`config.mk`:
```
export PLATFORM = ihp-sg13g2
export DESIGN_NAME = uart_rx_oversampled
export DESIGN_NICKNAME = d
export VERILOG_FILES = /design/src/rtl/uart_rx_oversampled.sv
export SDC_FILE = /design/constraint.sdc
export NUM_CORES = 1
export LEC_CHECK = 0
export BUFFER_PORTS_ARGS = -buffer_cell sg13g2_buf_2
export CAP_MARGIN = 30
export CORE_MARGIN = 20
export CORE_UTILIZATION = 35
export CTS_BUF_LIST = sg13g2_buf_2 sg13g2_buf_4 sg13g2_buf_8
export DETAILED_ROUTE_END_ITERATION = 12
export HOLD_SLACK_MARGIN = 0.1
export SLEW_MARGIN = 10
export SYNTH_ARGS = -nofsm -noshare
export SYNTH_HDL_FRONTEND = slang
export SYNTH_SLANG_ARGS = --single-unit
```
`constraint.sdc`:
```
create_clock -name clock -period 1.1 [get_ports clock]
set_clock_uncertainty 0.05 [all_clocks]
set_input_delay 0 -clock clock [delete_from_list [all_inputs] [get_ports clock]]
set_output_delay 0 -clock clock [all_outputs]
set_load 0.02 [all_outputs]
```
`src/rtl/uart_rx_oversampled.sv`:
```
// rtl/uart_rx_oversampled.sv - oversampled 8N1 UART receiver feeding the program-load controller
//
// Purpose:
//   Recovers bytes from an asynchronous, idle-high serial line (8 data bits,
//   no parity, 1 stop bit, LSB first). The line is synchronized, the start
//   bit is qualified at its midpoint to reject glitches, each data bit and the
//   stop bit are sampled at mid-bit, and a good frame produces a one-cycle
//   rx_ready strobe together with the new byte on rdata. A low stop bit
//   produces a one-cycle ferr strobe instead, and the receiver then waits for
//   the line to return high before looking for another start bit.
//
// Optional build macro:
//   UART_RX_MAJORITY_EN - when defined, every start/data/stop decision is the
//   2-of-3 majority of the synchronized line around the nominal sample point,
//   and the decision is taken one cycle later than in the default build.
//
// Parameters:
//   CLK_PER_BIT  clock cycles per serial bit (>= 8)
//   SYNC_STAGES  flip-flops in the rxd synchronizer (>= 2)
//
// Ports:
//   clock     system clock
//   reset     asynchronous, active-high reset
//   rxd       raw serial input, idles high, asynchronous to clock
//   rx_ready  one-cycle pulse when a valid byte has been received
//   rdata     last valid received byte, held until the next valid frame
//   ferr      one-cycle pulse when the stop bit is sampled low
//   busy      high whenever the receiver is not idle

module uart_rx_oversampled #(
  parameter int CLK_PER_BIT = 868,
  parameter int SYNC_STAGES = 2
) (
  input  logic       clock,
  input  logic       reset,
  input  logic       rxd,
  output logic       rx_ready,
  output logic [7:0] rdata,
  output logic       ferr,
  output logic       busy
);

  localparam int CW = $clog2(CLK_PER_BIT);

  // Last counter value of a full bit period; data and stop decisions happen here.
  localparam logic [CW-1:0] BIT_LAST = CW'(CLK_PER_BIT - 1);

`ifdef UART_RX_MAJORITY_EN
  // The start decision is taken one cycle after the half-bit point so the
  // three-sample window is centred on it. Every later decision inherits that
  // one-cycle offset because the counter is cleared on entry to DATA, so the
  // window stays centred on each mid-bit and the bit period is unchanged.
  localparam logic [CW-1:0] START_LAST = CW'(CLK_PER_BIT / 2);
`else
  localparam logic [CW-1:0] START_LAST = CW'(CLK_PER_BIT / 2 - 1);
`endif

  typedef enum logic [2:0] {
    S_IDLE,
    S_START,
    S_DATA,
    S_STOP,
    S_BREAK
  } state_t;

  state_t                 state;
  logic [CW-1:0]          cycle_cnt;
  logic [2:0]             bit_cnt;
  logic [7:0]             shift_reg;
  logic [SYNC_STAGES-1:0] sync_q;
  logic                   rxs;
  logic                   sample;

  // ---------------------------------------------------------------------------
  // Synchronizer. Reset to all ones so a released reset looks like an idle line.
  // ---------------------------------------------------------------------------
  always_ff @(posedge clock or posedge reset) begin
    if (reset) begin
      sync_q <= '1;
    end else begin
      sync_q <= {sync_q[SYNC_STAGES-2:0], rxd};
    end
  end

  assign rxs = sync_q[SYNC_STAGES-1];

  // ---------------------------------------------------------------------------
  // Bit decision value
  // ---------------------------------------------------------------------------
`ifdef UART_RX_MAJORITY_EN
  // rxs_hist[0] is rxs one cycle ago, rxs_hist[1] two cycles ago. At a
  // decision cycle these are the nominal sample point and the cycle before it,
  // while rxs itself is the cycle after.
  logic [1:0] rxs_hist;

  always_ff @(posedge clock or posedge reset) begin
    if (reset) begin
      rxs_hist <= '1;
    end else begin
      rxs_hist <= {rxs_hist[0], rxs};
    end
  end

  assign sample = (rxs & rxs_hist[0]) | (rxs & rxs_hist[1]) | (rxs_hist[0] & rxs_hist[1]);
`else
  assign sample = rxs;
`endif

  // ---------------------------------------------------------------------------
  // Receive FSM
  // ---------------------------------------------------------------------------
  always_ff @(posedge clock or posedge reset) begin
    if (reset) begin
      state     <= S_IDLE;
      cycle_cnt <= '0;
      bit_cnt   <= '0;
      shift_reg <= '0;
      rdata     <= '0;
      rx_ready  <= 1'b0;
      ferr      <= 1'b0;
    end else begin
      // Strobes are single-cycle by default.
      rx_ready <= 1'b0;
      ferr     <= 1'b0;

      case (state)
        S_IDLE: begin
          cycle_cnt <= '0;
          if (!rxs) begin
            state <= S_START;
          end
        end

        S_START: begin
          if (cycle_cnt == START_LAST) begin
            cycle_cnt <= '0;
            if (sample) begin
              // Line went back high before mid start bit: treat as a glitch.
              state <= S_IDLE;
            end else begin
              state   <= S_DATA;
              bit_cnt <= '0;
            end
          end else begin
            cycle_cnt <= cycle_cnt + 1'b1;
          end
        end

        S_DATA: begin
          if (cycle_cnt == BIT_LAST) begin
            cycle_cnt <= '0;
            // Shift right with the new bit entering at the top, so the first
            // (least significant) bit ends up in bit 0 after eight samples.
            shift_reg <= {sample, shift_reg[7:1]};
            bit_cnt   <= bit_cnt + 1'b1;
            if (bit_cnt == 3'd7) begin
              state <= S_STOP;
            end
          end else begin
            cycle_cnt <= cycle_cnt + 1'b1;
          end
        end

        S_STOP: begin
          if (cycle_cnt == BIT_LAST) begin
            cycle_cnt <= '0;
            if (sample) begin
              // Leave mid stop bit so a back-to-back start edge is not missed.
              rdata    <= shift_reg;
              rx_ready <= 1'b1;
              state    <= S_IDLE;
            end else begin
              ferr  <= 1'b1;
              state <= S_BREAK;
            end
          end else begin
            cycle_cnt <= cycle_cnt + 1'b1;
          end
        end

        S_BREAK: begin
          // A line held low would otherwise be read as an endless run of
          // 0x00 frames; wait for it to return to idle first.
          cycle_cnt <= '0;
          if (rxs) begin
            state <= S_IDLE;
          end
        end

        default: begin
          cycle_cnt <= '0;
          state     <= S_IDLE;
        end
      endcase
    end
  end

  assign busy = (state != S_IDLE);

endmodule

```
==> summary.md, run 1 <==
| Metric | Value |
|---|---|
| Vias | roughly 1,200 |
| # Taps | 0 |
| Fin. Hold Viols | 0 |
| Metal4 Use GR | 0% |
| Slew @ Worst Pin | 0.252 ns |
| GP Congestion | 0.476 |
| Slowest cell delay on critical path | approximately 0.19 ns |
| Clock sinks | 36 |
| Most common cell after layout, fill and taps aside | buf_1 |
| LEAKAGE | around 280 nW |
| Failing checks | negative setup slack |
| Hold path startpoint | sync_q[0] |
| Reg2Reg Depth | 8 |
| Post-synthesis simple-gate area fraction | 17.0% |
| Core outline area | around 0.008 mm² |
| RSZ-0062 raised after global routing | true |
| Post-DR wirelength/cell | roughly 22 µm |
| Post-route ant nets | 0 |
| Number of remaining DRC errors | 0 |
| Sw power | approximately 640 µW |
| Largest family of logic cells by synthesized area | simple AND/OR/NAND/NOR gates |
| Layout fillers | 477 |
| Worst hold margin | approximately 0.14 ns |
| Vias in the first global route | 1,228 |
| Die area | between 0.015 and 0.02 mm² |
| RR Startpoint | cycle_cnt[7] |
| Class of the most critical hold timing path | reg -> reg |
| Worst rel slew slack | 89.9% |
| Status | finished, violations left |
| CP arrival | 1.19 ns |
| 1st-pass router iterations | 4 |
| Max-fanout violation count | 0 |
| GR Layer Usage Metal3 | under 10% |
| Initial antenna violation count | 0 |
| Syn avg cell area | about 20 µm² |
| Number of distinct library cells after synthesis | 26 |
| R2R Path End | shift_reg[1] |
| Max reg flops | 10 |
| Worst Setup SP | cycle_cnt[7] |
| Post-synthesis mux area share | 10.3% |
| Initial core utilization | between 30% and 40% |
| Setup TNS Final | -0.221 ns |
| Tmin final | 1.14 ns |
| Largest net degree at the start of global routing | 9 |
| Die height | about 130 µm |
| Num ports | 14 |
| Depth of the worst hold-timing path | 0 |
| Final Total Pwr | between 3 and 4 mW |
| GRT Metal2 Usage | a little over a tenth |
| Final net count | approximately 220 |
| PortBufs | 13 |
| Most frequent cells in the layout | 30 x buf_1, 29 x dfrbpq_1, 21 x buf_2 |
| CP max FO | 8 |
| Busiest grt layer | Metal2 |
| Grt total ovfl | 0 |
| Combinational share of power | 17.0% |
| Setup slack, reg-to-reg | -0.04 ns |
| Dpl cells | 196 |
| CP Capture Type | register |
| Worst setup SP type | register |
| Compound-Gate Fraction of Synth Area | under 10% |
| PwrDens | between 800 and 900 mW/mm² |
| Max-cap violation count | 0 |
| Setup ws final | -0.0355 ns |
| First-pass GRT wire length | 7510 µm |
| Cell Chain, Critical Path | nand3b_1 > buf_1 > nor3_2 > buf_1 > nand3_1 > buf_4 > buf_16 > mux2_1 |
| CTS max path bufs | 2 |
| Avg Vias per Cell | ~5.6 |
| Clock Power Share | between 10% and 20% |
| Seq/Total Area, Yosys | 59.0% |
| YS warnings | 1 |
| Synth Instances | about 150 |
| CTS tree | built |
| Most used cell, CP | buf_1 |
| Switching share of power | roughly a fifth |
| Hold-critical path endpoint | sync_q[1] |
| Maximum VDD drop | about 6.2 mV |
| Num CTS Buffers | 9 |
| DRT iter0 DRCs | slightly below 60 |
| Max Fclk | between 800 and 900 MHz |
| DPL Wire Length | around 3400 µm |
| Synthesized area | about 0.003 mm² |
| Die Width | about 130 µm |
| Final-report max-slew violation count | 0 |
| Sequential share of power | a little under two thirds |
| Layout area overhead | 26.3% |
| Skew-Pair Late Insertion Delay | roughly 0.23 ns |
| Synthesized Nets | 156 |
| Setup Crit Path Kind | reg -> reg |
| WL final | 4880 µm |
| Fraction of layout cells with a size suffix above 1 | roughly 28% |
| Root Driver | buf_4 |
| H-tree levels | 3 |
| Final setup violation count | 11 |
| Post-synthesis xor/xnor area fraction | just under 5% |
| Final period util | 103% |
| ANT cells | 0 |
| Pint | between 2 and 3 mW |
| Critical-path top delay cell | dfrbpq_2 |
| Final core occ | between 40% and 50% |
| Cell Count, Final, Fillers Out | between 200 and 250 |
| # rows | 23 |
| Critical Path RT | roughly 1.2 ns |
| Total Routing Usage GR | about 4.1% |
| Worst-path clk slew | 0.05 ns |
| Seq cells post-synth | 36 |
per-stage QoR:
step	area [µm²]	worst slack, ns
finish	3780	-0.0355
global route	3780	-0.0882
CTS	3610	-0.0269
detailed placement	3360	-0.0379
global placement	3360	-0.0823
floorplan	2990	0.0206
per-layer routing:
metal   routed length [µm]  vias to the layer above
Metal1                   -                      674
Metal2                2730                      549
Metal3                2070                       14
Metal4                  76                        0
Metal5                   0                        -
critical path, delay by kind of cell, from the launching register on:
| kind | cells | cell delay, ns |
|---|---|---|
| simple gates | 3 | 0.27 |
| mux | 1 | 0.13 |
| buf+inv | 4 | 0.37 |
| flops | 1 | 0.19 |
cells in the mapped netlist:
cell type | count | share of area [%]
nand4_1 | 2 | 0.73
and3_1 | 1 | 0.42
xnor2_1 | 5 | 2.4
nand2_1 | 9 | 2.2
nor3_1 | 3 | 0.91
dfrbpq_1 | 36 | 59
nor2b_2 | 1 | 0.42
buf_4 | 3 | 1.5
nor2_2 | 1 | 0.36
nor4_1 | 2 | 0.73
a21oi_1 | 5 | 1.5
nand3_1 | 6 | 1.8
a21o_1 | 1 | 0.42
a22oi_1 | 3 | 1.1
nand3b_1 | 1 | 0.42
buf_1 | 1 | 0.24
or3_1 | 1 | 0.42
and2_1 | 2 | 0.61
nor2_1 | 19 | 4.6
nor2b_1 | 3 | 0.91
or2_1 | 2 | 0.61
o21ai_1 | 7 | 2.1
inv_1 | 11 | 2.0
xor2_1 | 5 | 2.4
mux2_1 | 17 | 10
nand2b_1 | 6 | 1.8
worst max-delay path by stage:
stage,end,depth (start not counted),slack (ns)
6_report,shift_reg[1],8,-0.04
3_5_place_dp,bit_cnt[2],5,-0.04
5_1_grt,shift_reg[1],8,-0.09
4_1_cts,rdata[1],6,-0.03
2_1_floorplan,rdata[0],6,0.02
3_3_place_gp,bit_cnt[2],5,-0.08
kinds of logic (layout without fill, tap and decap cells):
kind of cell	after synthesis	after routing
DFF	36	36
muxes	17	17
AOI/OAI and AO/OA	16	16
buffers and inverters	15	83
and+or+nand+nor	59	59
xor gates and xnor gates	10	10
power by group through the flow:
| stage | Combinational (mW) | Sequential (mW) | Clock, mW |
|---|---|---|---|
| floorplan | 0.280 | 2.06 | 0 |
| global placement | 0.423 | 2.04 | 0 |
| detailed placement | 0.433 | 2.04 | 0 |
| CTS | 0.448 | 2.02 | 0.638 |
| global route | 0.597 | 2.07 | 0.683 |
| finish | 0.549 | 2.06 | 0.618 |
what timing repair did:
item / CTS / global route
pin swaps: 4 / 10
gates resized for setup: 7 / 26
setup endpoints to repair: 21 / 27
setup buffers: 4 / 6
endpoints found under the hold margin: 4 / 0
hold buffers: 2 / 0
final cells by class:
class                           instances  area [µm²]  share of cell area, %
Inverter                               11        59.9                   1.59
Clock inverter                          4        21.8                  0.577
Sequential cell                        36        1780                   47.0
Multi-Input combinational cell        102        1200                   31.8
Clock buffer                            9         131                   3.46
Timing Repair Buffer                   59         586                   15.5
No activity file was read; power rests on OpenSTA's default activity.
==> inputs of run 2 (changes only) <==
Settings changed: CORE_MARGIN 20 to unset.
==> run 2 against run 1 <==
  * Fmax increased by 1.4%
  * Global-route usage about the same
  * The run still ends with negative setup slack unresolved
  * Sequential power decreased by 2%
  * Setup slack improved by 0.016 ns
  * Critical path depth decreased by 2
  * Register-to-register slack improved by 0.02 ns
  * Combinational power decreased by 8.7%
  * Clock power decreased by 2%
  * Largest cell class unchanged
  * Wire length decreased by 11%
  * Sequential share of layout area increased by 1.4 points
  * Non-clock buffer count decreased by 4
  * Largest power group unchanged
==> summary.md, run 2 (same netlist as run 1, synthesis figures left out) <==
| Metric | Value |
|---|---|
| Clock Power Share | 19.4% (was 19.2%) |
| First-pass GRT wire length | 7240 µm (was 7510 µm) |
| Total Routing Usage GR | 4.09% (was 4.06%) |
| Final net count | 218 (was 222) |
| Max-cap violation count | 0 (unchanged) |
| Setup ws final | -0.0193 ns (was -0.0355 ns) |
| R2R Path End | rdata[2] (was shift_reg[1]) |
| Fraction of layout cells with a size suffix above 1 | 21.2% (was 27.6%) |
| Vias in the first global route | 1,314 (was 1,228) |
| 1st-pass router iterations | 4 (unchanged) |
| Sequential share of power | 64.6% (was 63.8%) |
| Post-route ant nets | 0 (unchanged) |
| Largest delay contributor family on the critical path | simple AND/OR/NAND/NOR gates (was buffers and inverters) |
| Final setup violation count | 8 (was 11) |
| Core outline area | 0.00836 mm² (was 0.00801 mm²) |
| Failing checks | negative setup slack (unchanged) |
| Final period util | 102% (was 103%) |
| Switching share of power | 19.5% (was 20.0%) |
| # rows | 24 (was 23) |
| Initial antenna violation count | 0 (unchanged) |
| Final Instance Area | 0.00365 mm² (was 0.00378 mm²) |
| Fin. Hold Viols | 0 (unchanged) |
| ANT cells | 0 (unchanged) |
| Num ports | 14 (unchanged) |
| CTS max path bufs | 2 (unchanged) |
| Reg2Reg Depth | 6 (was 8) |
| Vias | 1,191 (was 1,237) |
| Final Total Pwr | 3.13 mW (was 3.23 mW) |
| Hold-critical path endpoint | sync_q[1] (unchanged) |
| Maximum VDD drop | 6.02 mV (was 6.15 mV) |
| Max reg flops | 10 (unchanged) |
| GP Congestion | 0.465 (was 0.476) |
| Depth of the worst hold-timing path | 0 (unchanged) |
| Combinational share of power | 16.0% (was 17.0%) |
| Max Fclk | 893 MHz (was 881 MHz) |
| Die Width | 127 µm (was 132 µm) |
| Worst rel slew slack | 91.0% (was 89.9%) |
| Setup Crit Path Kind | reg -> reg (unchanged) |
| Most common cell after layout, fill and taps aside | dfrbpq_1 (was buf_1) |
| Pint | 2.52 mW (was 2.58 mW) |
| Tmin final | 1.12 ns (was 1.14 ns) |
| DPL Wire Length | 3220 µm (was 3440 µm) |
| DP Worst Slack | -0.0321 ns (was -0.0379 ns) |
| Worst setup SP type | register (unchanged) |
| RSZ-0062 raised after global routing | true (unchanged) |
| CP bufs+invs | 1 (was 4) |
| Cell Chain, Critical Path | nand3b_1 > or3_1 > nor2_2 > nand3_1 > buf_8 > mux2_1 (was nand3b_1 > buf_1 > nor3_2 > buf_1 > nand3_1 > buf_4 > buf_16 > mux2_1) |
| LEAKAGE | 314 nW (was 284 nW) |
| Slowest cell delay on critical path | 0.18 ns (was 0.19 ns) |
| Post-DP Area | 0.00333 mm² (was 0.00336 mm²) |
| # Taps | 0 (unchanged) |
| Footprint of the multi-input gates | 0.00118 mm² (was 0.00120 mm²) |
| Critical Path RT | 1.15 ns (was 1.16 ns) |
| Grt total ovfl | 0 (unchanged) |
| CP max FO | 8 (unchanged) |
| Setup slack, reg-to-reg | -0.02 ns (was -0.04 ns) |
| Class of the most critical hold timing path | reg -> reg (unchanged) |
| Clock sinks | 36 (unchanged) |
| Worst hold margin | 0.144 ns (was 0.135 ns) |
| PortBufs | 13 (unchanged) |
| Max-fanout violation count | 0 (unchanged) |
| RR Startpoint | cycle_cnt[7] (unchanged) |
| Layout area overhead | 22.0% (was 26.3%) |
| Die area | 0.0162 mm² (was 0.0175 mm²) |
| Post-DR wirelength/cell | 20.0 µm (was 22.1 µm) |
| Num CTS Buffers | 9 (unchanged) |
| CP arrival | 1.17 ns (was 1.19 ns) |
| Initial core utilization | 35.8% (was 37.3%) |
| Final-report max-slew violation count | 0 (unchanged) |
| Worst-path clk slew | 0.04 ns (was 0.05 ns) |
| Register area | 0.00177 mm² (was 0.00178 mm²) |
| PwrDens | 858 mW/mm² (was 854 mW/mm²) |
| Skew-Pair Late Insertion Delay | 0.22 ns (was 0.23 ns) |
| Layout fillers | 497 (was 477) |
| Root Driver | buf_4 (unchanged) |
| Critical-path top delay cell | dfrbpq_1 (was dfrbpq_2) |
| Sw power | 610 µW (was 644 µW) |
| CTS tree | built (unchanged) |
| Status | finished, violations left (unchanged) |
| Most frequent cells in the layout | 34 x dfrbpq_1, 30 x buf_1, 21 x buf_2 (was 30 x buf_1, 29 x dfrbpq_1, 21 x buf_2) |
| Largest net degree at the start of global routing | 9 (unchanged) |
| Hold path startpoint | sync_q[0] (unchanged) |
| CP Capture Type | register (unchanged) |
| H-tree levels | 3 (unchanged) |
| Die height | 127 µm (was 132 µm) |
| WL final | 4340 µm (was 4880 µm) |
| Number of remaining DRC errors | 0 (unchanged) |
| DRT iter0 DRCs | 43 (was 59) |
| Slew @ Worst Pin | 0.225 ns (was 0.252 ns) |
| Avg Vias per Cell | 5.49 (was 5.60) |
[run 2: cell count changes in the layout (fill, tap and decap cells not counted), sizes merged]
cell / delta
buf: -4
[run 2: what timing repair did]
action | CTS | global route
setup endpoints to repair | 18 | 29
hold endpoints to repair | 3 | 0
resized for setup | 6 | 12
hold buffers | 2 | 0
gates cloned | 0 | 0
setup buffers | 3 | 5
pin swaps | 2 | 8
[run 2: worst max-delay path by stage]
stage / from / endpoint / slack (ns) / depth (start not counted)
floorplan: cycle_cnt[0] / rdata[0] / 0.02 / 6
global placement: cycle_cnt[4] / shift_reg[6] / -0.02 / 6
detailed placement: cycle_cnt[6] / bit_cnt[2] / -0.03 / 6
CTS: cycle_cnt[7] / rdata[2] / -0.02 / 6
global route: cycle_cnt[7] / rdata[2] / -0.09 / 6
finish: cycle_cnt[7] / rdata[2] / -0.02 / 6
[run 2: through the flow]
stage,std cells,utilization (%),setup TNS (ns)
6_report,217,43.6,-0.0853
5_1_grt,217,43.6,-1.22
4_1_cts,215,42.7,-0.0899
3_5_place_dp,197,39.8,-0.229
3_3_place_gp,197,39.8,-0.0587
2_1_floorplan,153,-,0
[run 2: power groups by stage]
stage,sequential (mW),clock [mW],combinational (mW)
2_1_floorplan,2.06,0,0.280
3_3_place_gp,2.04,0,0.456
3_5_place_dp,2.04,0,0.465
4_1_cts,2.02,0.634,0.478
5_1_grt,2.04,0.689,0.578
6_report,2.02,0.606,0.501
[run 2: area by class of cell]
cell class | count | share of cell area [%]
multi-input combinational | 102 | 32.3
inverter | 11 | 1.64
clock buffer | 9 | 3.58
clock inverter | 4 | 0.597
timing repair buffer | 55 | 13.4
sequential | 36 | 48.5
[run 2: routing by layer]
| metal | track usage [%] | vias up | routed length, µm |
|---|---|---|---|
| Metal1 | - | 668 | - |
| Metal2 | 9.42 | 515 | 2350 |
| Metal3 | 7.18 | 8 | 1950 |
| Metal4 | 0 | 0 | 32 |
| Metal5 | 0 | - | 0 |
[run 2: worst reg2reg max path: cells and delay by family (launching register included)]
kind | cells | stage delay, ns
multiplexers | 1 | 0.13
AND/OR/NAND/NOR | 4 | 0.51
flip-flops | 1 | 0.18
buffers and inverters | 1 | 0.13
==> inputs of run 3 (changes only) <==
==> constraint.sdc (replaced) <==
create_clock -name clock -period 1.1 [get_ports clock]
set_clock_uncertainty 0.05 [all_clocks]
set_input_delay 0.055 -clock clock [delete_from_list [all_inputs] [get_ports clock]]
set_output_delay 0.055 -clock clock [all_outputs]
set_load 0.02 [all_outputs]
==> run 3 against run 2 <==
  * First-iteration DRC count unchanged
  * The flow still finishes with violations (negative setup slack)
  * Die area is the same
  * Critical path depth is the same
  * Register-to-register slack hardly changed
  * Utilization grew 0.39 points
  * Fmax down 0.11%
  * Flip-flop and latch count is the same
==> summary.md, run 3 (same netlist as run 1, synthesis figures left out) <==
| Metric | Value |
|---|---|
| Status | finished, violations left (unchanged) |
| Failing checks | negative setup slack (unchanged) |
| Cell Chain, Critical Path | nand3b_1 > or3_1 > nor2_2 > nand3_1 > buf_8 > mux2_1 (unchanged) |
| CTS tree | built (unchanged) |
| CP arrival | 1.18 ns (was 1.17 ns) |
| Final net count | 215 (was 218) |
| Layout area overhead | 23.1% (was 22.0%) |
| Worst setup SP type | register (unchanged) |
| Cell Count, Final, Fillers Out | 214 (was 217) |
| RSZ-0062 raised after global routing | true (unchanged) |
| Final-report max-slew violation count | 0 (unchanged) |
| Fraction of layout cells with a size suffix above 1 | 26.6% (was 21.2%) |
| CTS max path bufs | 2 (unchanged) |
| PortBufs | 13 (unchanged) |
| Critical Path RT | 1.15 ns (about the same) |
| Vias | 1,196 (was 1,191) |
| Number of remaining DRC errors | 0 (unchanged) |
| Tmin final | 1.12 ns (about the same) |
| CP Capture Type | register (unchanged) |
| Max Fclk | 892 MHz (was 893 MHz) |
| Largest delay contributor family on the critical path | simple AND/OR/NAND/NOR gates (unchanged) |
| Class of the most critical hold timing path | reg -> reg (unchanged) |
| Final Instance Area | 0.00368 mm² (was 0.00365 mm²) |
| Initial antenna violation count | 0 (unchanged) |
| Die height | 127 µm (unchanged) |
| Slew @ Worst Pin | 0.231 ns (was 0.225 ns) |
| CP bufs+invs | 1 (unchanged) |
| Max-cap violation count | 0 (unchanged) |
| Root Driver | buf_4 (unchanged) |
| GP Congestion | 0.466 (was 0.465) |
| Vias in the first global route | 1,270 (was 1,314) |
| 1st-pass router iterations | 4 (unchanged) |
| Dpl cells | 192 (was 197) |
| Core outline area | 0.00836 mm² (unchanged) |
| Setup ws final | -0.0206 ns (was -0.0193 ns) |
| Total Routing Usage GR | 4.23% (was 4.09%) |
| DRT iter0 DRCs | 43 (unchanged) |
| Most frequent cells in the layout | 34 x dfrbpq_1, 24 x buf_2, 22 x buf_1 (was 34 x dfrbpq_1, 30 x buf_1, 21 x buf_2) |
| Die area | 0.0162 mm² (unchanged) |
| CP max FO | 8 (unchanged) |
| # rows | 24 (unchanged) |
| Worst hold margin | 0.150 ns (was 0.144 ns) |
| Largest net degree at the start of global routing | 9 (unchanged) |
| First-pass GRT wire length | 7420 µm (was 7240 µm) |
| Avg Vias per Cell | 5.59 (was 5.49) |
| Final setup violation count | 9 (was 8) |
| Skew-Pair Late Insertion Delay | 0.23 ns (was 0.22 ns) |
| Maximum VDD drop | 7.66 mV (was 6.02 mV) |
| ANT cells | 0 (unchanged) |
| DPL Wire Length | 3240 µm (was 3220 µm) |
| # Taps | 0 (unchanged) |
| Initial core utilization | 35.8% (unchanged) |
| Critical-path top delay cell | dfrbpq_1 (unchanged) |
| Die Width | 127 µm (unchanged) |
| Most common cell after layout, fill and taps aside | dfrbpq_1 (unchanged) |
| Max reg flops | 10 (unchanged) |
| LEAKAGE | 313 nW (was 314 nW) |
| Num CTS Buffers | 9 (unchanged) |
| Num ports | 14 (unchanged) |
| Slowest cell delay on critical path | 0.18 ns (about the same) |
| Grt total ovfl | 0 (unchanged) |
| Final period util | 102% (about the same) |
| Clock sinks | 36 (unchanged) |
| H-tree levels | 3 (unchanged) |
| Post-DR wirelength/cell | 21.2 µm (was 20.0 µm) |
| Max-fanout violation count | 0 (unchanged) |
| Post-route ant nets | 0 (unchanged) |
| PwrDens | 877 mW/mm² (was 858 mW/mm²) |
| Fin. Hold Viols | 0 (unchanged) |
| Worst rel slew slack | 90.8% (was 91.0%) |
| Post-DP Area | 0.00330 mm² (was 0.00333 mm²) |
| Worst-path clk slew | 0.04 ns (about the same) |
| Setup Crit Path Kind | reg -> reg (unchanged) |
| WL final | 4540 µm (was 4340 µm) |
| Setup TNS Final | -0.0566 ns (was -0.0853 ns) |
run 3: cell count changes in the layout (fill, tap and decap cells not counted), moves of 2 or more:
cell	previous run	this run
buf_1	30	22
buf_2	21	24
nand2_1	8	6
nand2_2	1	3
run 3: power by group:
part	internal, mW	switching, mW
combinational	0.294	0.262
clock	0.310	0.308
sequential	1.97	0.0870
run 3: final cells by class:
cell class / instances / area (µm²)
fill: 488 / 4680
sequential: 36 / 1770
multi-input combinational: 102 / 1200
timing repair buffer: 52 / 495
clock buffer: 9 / 131
inverter: 11 / 59.9
clock inverter: 4 / 21.8
run 3: metrics by stage:
step	setup WS, ns	utilization [%]	total power [mW]
5_1_grt	-0.0923	44.0	3.38
2_1_floorplan	0.0206	-	2.34
6_report	-0.0206	44.0	3.23
3_5_place_dp	-0.0615	39.5	2.49
3_3_place_gp	-0.0440	39.5	2.48
4_1_cts	-0.0153	42.3	3.13
run 3: final timing paths:
path,startpoint,end,slack (ns),depth (start not counted)
hold / removal,sync_q[0],sync_q[1],0.15,0
setup / recovery,cycle_cnt[7],rdata[5],-0.02,6
min in group asynchronous,reset,cycle_cnt[0],0.39,3
setup reg to reg,cycle_cnt[7],rdata[5],-0.02,6
max in group asynchronous,reset,rdata[5],0.21,5
hold reg to reg,sync_q[0],sync_q[1],0.15,0
run 3: routing by layer:
metal   wire length [µm]  global-route usage, %
Metal3              1880                   6.67
Metal4                78                      0
Metal2              2590                   10.7
Metal5                 0                      0
run 3: what timing repair did:
item	CTS	global route
setup endpoints to repair	13	29
hold buffers	2	0
hold endpoints to repair	3	0
pin swaps	2	6
gates resized for setup	6	21
setup buffers	2	5
